## config.mk

```make
export PLATFORM = asap7
export DESIGN_NAME = mux_feed_scheduler
export DESIGN_NICKNAME = d
export VERILOG_FILES = /design/src/rtl/mux_feed_scheduler.sv
export SDC_FILE = /design/constraint.sdc
export NUM_CORES = 1
export LEC_CHECK = 0
export ABC_AREA = 1
export BUFFER_PORTS_ARGS = -buffer_cell BUFx2_ASAP7_75t_R
export CAP_MARGIN = 30
export CELL_PAD_IN_SITES_DETAIL_PLACEMENT = 0
export CELL_PAD_IN_SITES_GLOBAL_PLACEMENT = 1
export CORE_MARGIN = 1
export CORE_UTILIZATION = 35
export CORNER = WC
export CTS_CLUSTER_DIAMETER = 25
export CTS_CLUSTER_SIZE = 12
export DETAILED_ROUTE_END_ITERATION = 12
export PLACE_DENSITY_LB_ADDON = 0.08
export SYNTH_ARGS = -nofsm -noshare
export SYNTH_HDL_FRONTEND = slang
export SYNTH_SLANG_ARGS = --single-unit
export TNS_END_PERCENT = 20
```

## constraint.sdc

```tcl
# times in ps, capacitances in fF
create_clock -name clk -period 300 [get_ports clk]
set_input_delay 15 -clock clk [delete_from_list [all_inputs] [get_ports clk]]
set_output_delay 15 -clock clk [all_outputs]
set_load 0.5 [all_outputs]
```

## src/rtl/mux_feed_scheduler.sv

```systemverilog
// Round-robin feeder for a 4-to-1 word multiplexer: one buffered word per channel,
// registered select, captured output with valid/ready. Define FIXED_PRIORITY_EN for lowest-index-first arbitration.
module mux_feed_scheduler #(
  parameter int unsigned DATA_W    = 4,
  parameter int unsigned LAST_INIT = 3
) (
  input  logic              clk,
  input  logic              reset_n,
  input  logic [DATA_W-1:0] in_data0,
  input  logic [DATA_W-1:0] in_data1,
  input  logic [DATA_W-1:0] in_data2,
  input  logic [DATA_W-1:0] in_data3,
  input  logic [3:0]        in_valid,
  output logic [3:0]        in_ready,
  output logic [DATA_W-1:0] mux_w0,
  output logic [DATA_W-1:0] mux_w1,
  output logic [DATA_W-1:0] mux_w2,
  output logic [DATA_W-1:0] mux_w3,
  output logic [1:0]        mux_sel,
  input  logic [DATA_W-1:0] mux_y,
  output logic [DATA_W-1:0] out_data,
  output logic [1:0]        out_chan,
  output logic              out_valid,
  input  logic              out_ready
);

  localparam int unsigned NCH = 4;

  typedef enum logic [1:0] {IDLE, DRIVE, HOLD} state_t;

  state_t            state;
  logic [NCH-1:0]    buf_full;
  logic [NCH-1:0]    accept_c;
  logic [NCH-1:0]    clear_c;
  logic [DATA_W-1:0] buf_q [NCH];
  logic [DATA_W-1:0] din_c [NCH];
  logic [1:0]        grant_c;
`ifndef FIXED_PRIORITY_EN
  logic [1:0]        last_grant;
`endif

  assign din_c[0] = in_data0;
  assign din_c[1] = in_data1;
  assign din_c[2] = in_data2;
  assign din_c[3] = in_data3;

  assign mux_w0 = buf_q[0];
  assign mux_w1 = buf_q[1];
  assign mux_w2 = buf_q[2];
  assign mux_w3 = buf_q[3];

  assign in_ready = ~buf_full;
  assign accept_c = in_valid & ~buf_full;
  // The granted buffer is released in DRIVE; it cannot be written that cycle since it is full.
  assign clear_c  = (state == DRIVE) ? (4'b0001 << mux_sel) : 4'b0000;

  // Arbitration: later loop iterations have higher priority, so scan from the lowest-priority candidate.
  always_comb begin
    grant_c = 2'b00;
`ifdef FIXED_PRIORITY_EN
    for (int i = NCH - 1; i >= 0; i--) begin
      if (buf_full[i]) grant_c = 2'(i);
    end
`else
    for (int k = NCH; k >= 1; k--) begin
      if (buf_full[2'(last_grant + 2'(k))]) grant_c = 2'(last_grant + 2'(k));
    end
`endif
  end

  always_ff @(posedge clk) begin
    if (!reset_n) begin
      state     <= IDLE;
      buf_full  <= '0;
      mux_sel   <= 2'b00;
      out_data  <= '0;
      out_chan  <= 2'b00;
      out_valid <= 1'b0;
`ifndef FIXED_PRIORITY_EN
      last_grant <= 2'(LAST_INIT);
`endif
      for (int i = 0; i < NCH; i++) buf_q[i] <= '0;
    end else begin
      buf_full <= (buf_full & ~clear_c) | accept_c;
      for (int i = 0; i < NCH; i++) begin
        if (accept_c[i]) buf_q[i] <= din_c[i];
      end
      case (state)
        IDLE: begin
          if (|buf_full) begin
            mux_sel <= grant_c;
            state   <= DRIVE;
          end
        end
        DRIVE: begin
          out_data  <= mux_y;
          out_chan  <= mux_sel;
          out_valid <= 1'b1;
`ifndef FIXED_PRIORITY_EN
          last_grant <= mux_sel;
`endif
          state     <= HOLD;
        end
        HOLD: begin
          if (out_ready) begin
            out_valid <= 1'b0;
            state     <= IDLE;
          end
        end
        default: state <= IDLE;
      endcase
    end
  end

endmodule
```

==> out/qor.yml, run 1 <==
routed_via_density: 5.28
port_buffers: 55
ys_seq_area_frac: 0.435
dr.pass1.iters: 4
synth_top_area_cell: "DFFHQNx1"
ant_nets: 0
synth.area.top_cells: "DFFHQNx1, AO22x1, INVx1"
dieWidth_um: 9.95
critPathKind: "register to register"
tns_ps: -78.7
leakagePower_nw: 421
fin_skew_ps: 6.75
grt-busiest-layer: "M3"
power_density_nw_per_um2: 8830
postSynthAreaPerCell_um2: 0.127
yosysWarnings: 1
cts_tree: "done"
ir_drop_uv: 2000
clock-root-buffer: "BUFx2"
start_kind: "register"
clk_pin_slew_ps: 47
dp_cells: 301
final.period_utilization: 1.14
min_period_ps: 341
tightest_slew_ps: 142
diodes: 0
synth-seq-cells: 33
cpPeakStageDelay_ps: 93
synth_nets: 201
numCtsBuffers: 5
multi_input_area_um2: 10.5
gr-total-overflow: 0
grt_max_degree: 17
endpoint_kind: "register"
critPathRequiredTime_ps: 353
rows: 29
core-area_um2: 61.7
drc_errors: 0
total_power_w: 0.000302
drtIter0Drc: 20
final_area_um2: 34.3
htree_num_levels: 2
drive_above_1_share: 0.559
yosys.area.top_type_share: 0.435
wl_um: 527
status: "finished, violations left"
start_util: 0.359
use_m3: 0.147
max-clock-path-buffers: 2
clock_latency_ps: 75
cap_violations: 0
crit_arrival_ps: 395
gp_congestion: 0.560
min_path_type: "primary input to register"
stdcell_count: 371
syn_area_um2: 22.1
cp_max_fo: 7
grt_use_total: 0.0700
critPathBufInv: 2
hold_violations: 0
failed_checks: "setup timing"
rsz0062_at_grt: "true"
dp_hpwl_um: 394
fmax_mhz: 2930
grt_use_m2: 0.136
die_h_um: 9.95
crit_family: "simple AND/OR/NAND/NOR gates"
nNetsFinal: 339
r2r_slack_ps: -41
numClockSinks: 33
vias: 1959
pin_count: 56
placed_area_um2: 28.8
path_cells: "BUFx6f -> BUFx6f -> NAND2x2 -> AOI21x1 -> NOR2x1 -> AND2x2 -> OAI21x1 -> NAND2x1 -> AOI21x1"
synth.distinct_cells: 22
synthCells: 174
setup_slack_ps: -41.4
final_max_slew_viol_count: 0
seqCellArea_um2: 9.62
m4_usage: 0.0261
synthToLayoutAreaGrowth_pct: 54.8
n_fill_cell: 348
dieArea_um2: 99.0
wire_per_inst_um: 1.42
grt_pass1_wl_um: 890
cpMaxStageDelayCell: "DFFHQNx1"
grt_pass1_vias: 2071
slew_headroom: 0.555
setup_violations: 3
[synthesized netlist by cell type, drive strengths merged]
cell	instances
BUF	5
OR3	3
INV	38
OR4	1
AND3	8
OR2	3
XOR2	1
AO21	6
NAND2	14
AND2	4
XNOR2	1
OAI21	4
NOR2	11
AO22	16
OA21	12
OA211	5
DFFHQN	33
AOI21	9
[final cells by class]
class / instances / area share
tap: 58 / 0.0494
clock buffer: 7 / 0.0162
multi-input combinational: 98 / 0.307
timing repair buffer: 136 / 0.295
clock inverter: 1 / 0.00213
sequential: 33 / 0.281
inverter: 38 / 0.0498
[through the flow]
step | utilization | setup WS [ps] | hold WS, ps
floorplan | - | -29.6 | 26.5
global placement | 0.467 | -38.5 | 51.6
detailed placement | 0.467 | -47.7 | 52.9
CTS | 0.554 | -44.1 | 6.94
global route | 0.555 | -61.2 | 5.90
finish | 0.555 | -41.4 | 9.63
[layout by cell type, fill, tap and decap left out, types with 2 or more instances in the layout]
master / count
OA211x2: 5
INVx1: 37
OAI21x1: 4
OR3x1: 3
BUFx2: 137
DFFHQNx1: 33
AO22x1: 16
NOR2x2: 2
AND3x1: 8
BUFx6f: 2
BUFx3: 3
AND2x2: 4
NOR2x1: 9
AOI21x1: 9
OA21x2: 12
AO21x1: 6
NAND2x1: 10
OR2x2: 3
NAND2x2: 4
[path summary, 6_finish.rpt]
check                     start     endpoint  depth (start not counted)
hold reg to reg     out_chan[0]  out_chan[0]                          2
hold / removal      in_valid[3]  buf_full[3]                          3
setup reg to reg  last_grant[0]   mux_sel[0]                          9
setup / recovery  last_grant[0]   mux_sel[0]                          9
[worst register-to-register path: cells and delay by family, from the launching register on]
family	cells	stage delay [ps]
buffers and inverters	2	73
AOI/OAI and AO/OA	3	57
and+or+nand+nor	4	98
DFF	1	93
[routing by layer]
layer	routed length (um)	up-vias
M6	0	0
M3	256	99
M2	197	981
M4	41	43
M1	-	836
M5	31	0
M7	0	-
[registers in the layout, summed over array words and instances (netlist names)]
name and cells:
buf_q 16, out_valid 1, last_grant 2, state 2, out_data 4, buf_full 4
out_chan 2, mux_sel 2
[repair_timing]
item,in CTS,in global routing
hold buffers,58,0
gates resized for setup,6,3
pin swaps,8,2
setup buffers,4,0
cloned,0,0
setup endpoints to repair,2,7
hold endpoints to repair,22,0
[cells by family after synthesis]
logic type / after synthesis / synth area share
flip-flops: 33 / 0.435
AND/OR/NAND/NOR: 44 / 0.180
AO/OA/AOI/OAI: 52 / 0.269
buffers and inverters: 43 / 0.101
XOR/XNOR: 2 / 0.0158
[power breakdown]
part	internal (W)	switching, W	total, W
logic	0.0000625	0.0000559	0.000119
registers	0.000122	0.00000703	0.000129
clock network	0.0000216	0.0000333	0.0000550
Power figures use the tool's default switching activity.
==> run 2: changes to the inputs <==
- BUFFER_PORTS_ARGS: -buffer_cell BUFx2_ASAP7_75t_R -> -buffer_cell BUFx3_ASAP7_75t_R
==> run 2 against run 1 <==
The run still ends with setup timing unresolved. Global-route usage barely moved. Clock power rose by 1%. Worst setup slack improved by 3.1 ps. Combinational power rose by 6%. Critical path depth did not move. Final cell count fell by 0.27%. Clock skew rose by 0.80 ps. Largest cell class is now buffers.
==> out/qor.yml, run 2 (same netlist as run 1, synthesis figures left out) <==
dr.pass1.iters: 2  # was 4
ir_drop_uv: 2250  # was 2000 uV
grt_max_degree: 17  # unchanged
n_fill_cell: 341  # was 348
fmax_mhz: 2960  # was 2930 MHz
critPathRequiredTime_ps: 357  # was 353 ps
rsz0062_at_grt: "true"  # unchanged
tightest_slew_ps: 135  # was 142 ps
vias: 1987  # was 1,959
final_cell_mix: "BUFx2, BUFx3, INVx1"  # was BUFx2, INVx1, DFFHQNx1
core-area_um2: 61.7  # unchanged
numCtsBuffers: 5  # unchanged
crit_arrival_ps: 395  # about the same
nNetsFinal: 340  # was 339
wire_per_inst_um: 1.44  # was 1.42 um
m3_length_um: 268  # was 256 um
gr-total-overflow: 0  # unchanged
min_path_type: "primary input to register"  # unchanged
grt_use_m2: 0.139  # was 0.136
routed_via_density: 5.37  # was 5.28
gp_congestion: 0.542  # was 0.560
endpoint_kind: "register"  # unchanged
power_density_nw_per_um2: 8810  # was 8830 nW/um^2
status: "finished, violations left"  # unchanged
clock_power_share: 0.180  # was 0.182
start_util: 0.359  # unchanged
power_switching_w: 0.0000947  # was 0.0000963 W
wl_m4_um: 36  # was 41 um
fin_skew_ps: 7.55  # was 6.75 ps
die_h_um: 9.95  # unchanged
cp_max_fo: 7  # unchanged
largest_reg_flops: 16  # unchanged
hold_violations: 0  # unchanged
grt_pass1_vias: 2099  # was 2,071
final.period_utilization: 1.13  # was 1.14
dieWidth_um: 9.95  # unchanged
clk_pin_slew_ps: 42  # was 47 ps
ant_nets: 0  # unchanged
rows: 29  # unchanged
top_register: "buf_q"  # unchanged
multi_input_area_um2: 10.5  # about the same
power_switching_share: 0.305  # was 0.318
final_max_slew_viol_count: 0  # unchanged
port_buffers: 55  # unchanged
grt-busiest-layer: "M3"  # unchanged
synthToLayoutAreaGrowth_pct: 59.0  # was 54.8%
dieArea_um2: 99.0  # unchanged
wl_um: 533  # was 527 um
dp_hpwl_um: 386  # was 394 um
start_kind: "register"  # unchanged
tns_ps: -68.7  # was -78.7 ps
numClockSinks: 33  # unchanged
grt_use_total: 0.0702  # was 0.0700
max-clock-path-buffers: 2  # unchanged
drtIter0Drc: 14  # was 20
wl_m2_um: 200  # was 197 um
internal_power_w: 0.000215  # was 0.000206 W
diodes: 0  # unchanged
use_m3: 0.149  # was 0.147
cts_tree: "done"  # unchanged
setup_slack_ps: -38.3  # was -41.4 ps
htree_num_levels: 2  # unchanged
cap_violations: 0  # unchanged
pwr-share-comb: 0.405  # was 0.393
pin_count: 56  # unchanged
dp_slack_ps: -48.5  # was -47.7 ps
seqPwrFrac: 0.415  # was 0.426
final_common_cell: "BUFx2"  # unchanged
clock_latency_ps: 75  # about the same
leakagePower_nw: 462  # was 421 nW
drc_errors: 0  # unchanged
critPathKind: "register to register"  # unchanged
failed_checks: "setup timing"  # unchanged
largestRegisters: "buf_q: 16 flops, buf_full: 4 flops, out_data: 4 flops"  # unchanged
min_period_ps: 338  # was 341 ps
clock-root-buffer: "BUFx2"  # unchanged
drive_above_1_share: 0.558  # was 0.559
seqCellArea_um2: 9.62  # unchanged
setup_violations: 3  # unchanged
m4_usage: 0.0244  # was 0.0261
slew_headroom: 0.579  # was 0.555
grt_pass1_wl_um: 900  # was 890 um
[run 2: cell count changes in the layout (fill, tap and decap cells not counted), sizes merged]
cell,change
INV,-1
[run 2: timing repair]
item / CTS / global route
hold buffers: 58 / 0
setup buffers: 4 / 1
pin swaps: 7 / 8
gates resized for setup: 9 / 5
setup endpoints to repair: 3 / 6
hold endpoints to repair: 22 / 0
[run 2: final timing paths]
path	cells past startpoint	endpoint	slack, ps	startpoint
setup / recovery	9	mux_sel[0]	-38	last_grant[0]
hold / removal	3	buf_full[3]	10	in_valid[3]
setup reg to reg	9	mux_sel[0]	-38	last_grant[0]
hold reg to reg	2	buf_q[0][3]	101	buf_q[0][3]
[run 2: layout make-up]
type | instances | share of cell area
multi-input combinational | 98 | 0.297
timing repair buffer | 137 | 0.316
tap | 58 | 0.0481
sequential | 33 | 0.274
inverter | 38 | 0.0493
clock buffer | 6 | 0.0162
[run 2: power groups by stage]
| stage | Sequential (W) | Combinational [W] | Clock (W) |
|---|---|---|---|
| floorplan | 0.000134 | 0.0000696 | 0 |
| global placement | 0.000133 | 0.000107 | 0 |
| detailed placement | 0.000133 | 0.000108 | 0 |
| CTS | 0.000129 | 0.000124 | 0.0000569 |
| global route | 0.000129 | 0.000133 | 0.0000598 |
| finish | 0.000129 | 0.000126 | 0.0000557 |
[run 2: through the flow]
step | utilization | instance area, um^2 | hold WS [ps] | instances | total power, W
2_1_floorplan | - | 22.1 | 26.5 | 174 | 0.000204
3_3_place_gp | 0.479 | 29.6 | 49.7 | 301 | 0.000240
3_5_place_dp | 0.479 | 29.6 | 50.0 | 301 | 0.000241
4_1_cts | 0.565 | 34.9 | 7.88 | 369 | 0.000309
5_1_grt | 0.570 | 35.2 | 7.18 | 370 | 0.000322
6_report | 0.570 | 35.2 | 9.59 | 370 | 0.000310
[run 2: critical path, cell delays in order, from the launching register on]
cell      delay, ps
DFFHQNx1         93
BUFx6f           45
INVx5            18
NAND2x1          22
AOI21x1          27
NOR2x1           30
AND2x2           37
OAI21x1          12
NAND2x1          17
AOI21x1          18
[run 2: routing by layer]
layer	share of wire	up-vias
M7	0	-
M6	0	0
M5	0.051	0
M4	0.068	37
M3	0.50	91
M2	0.38	1023
M1	-	836
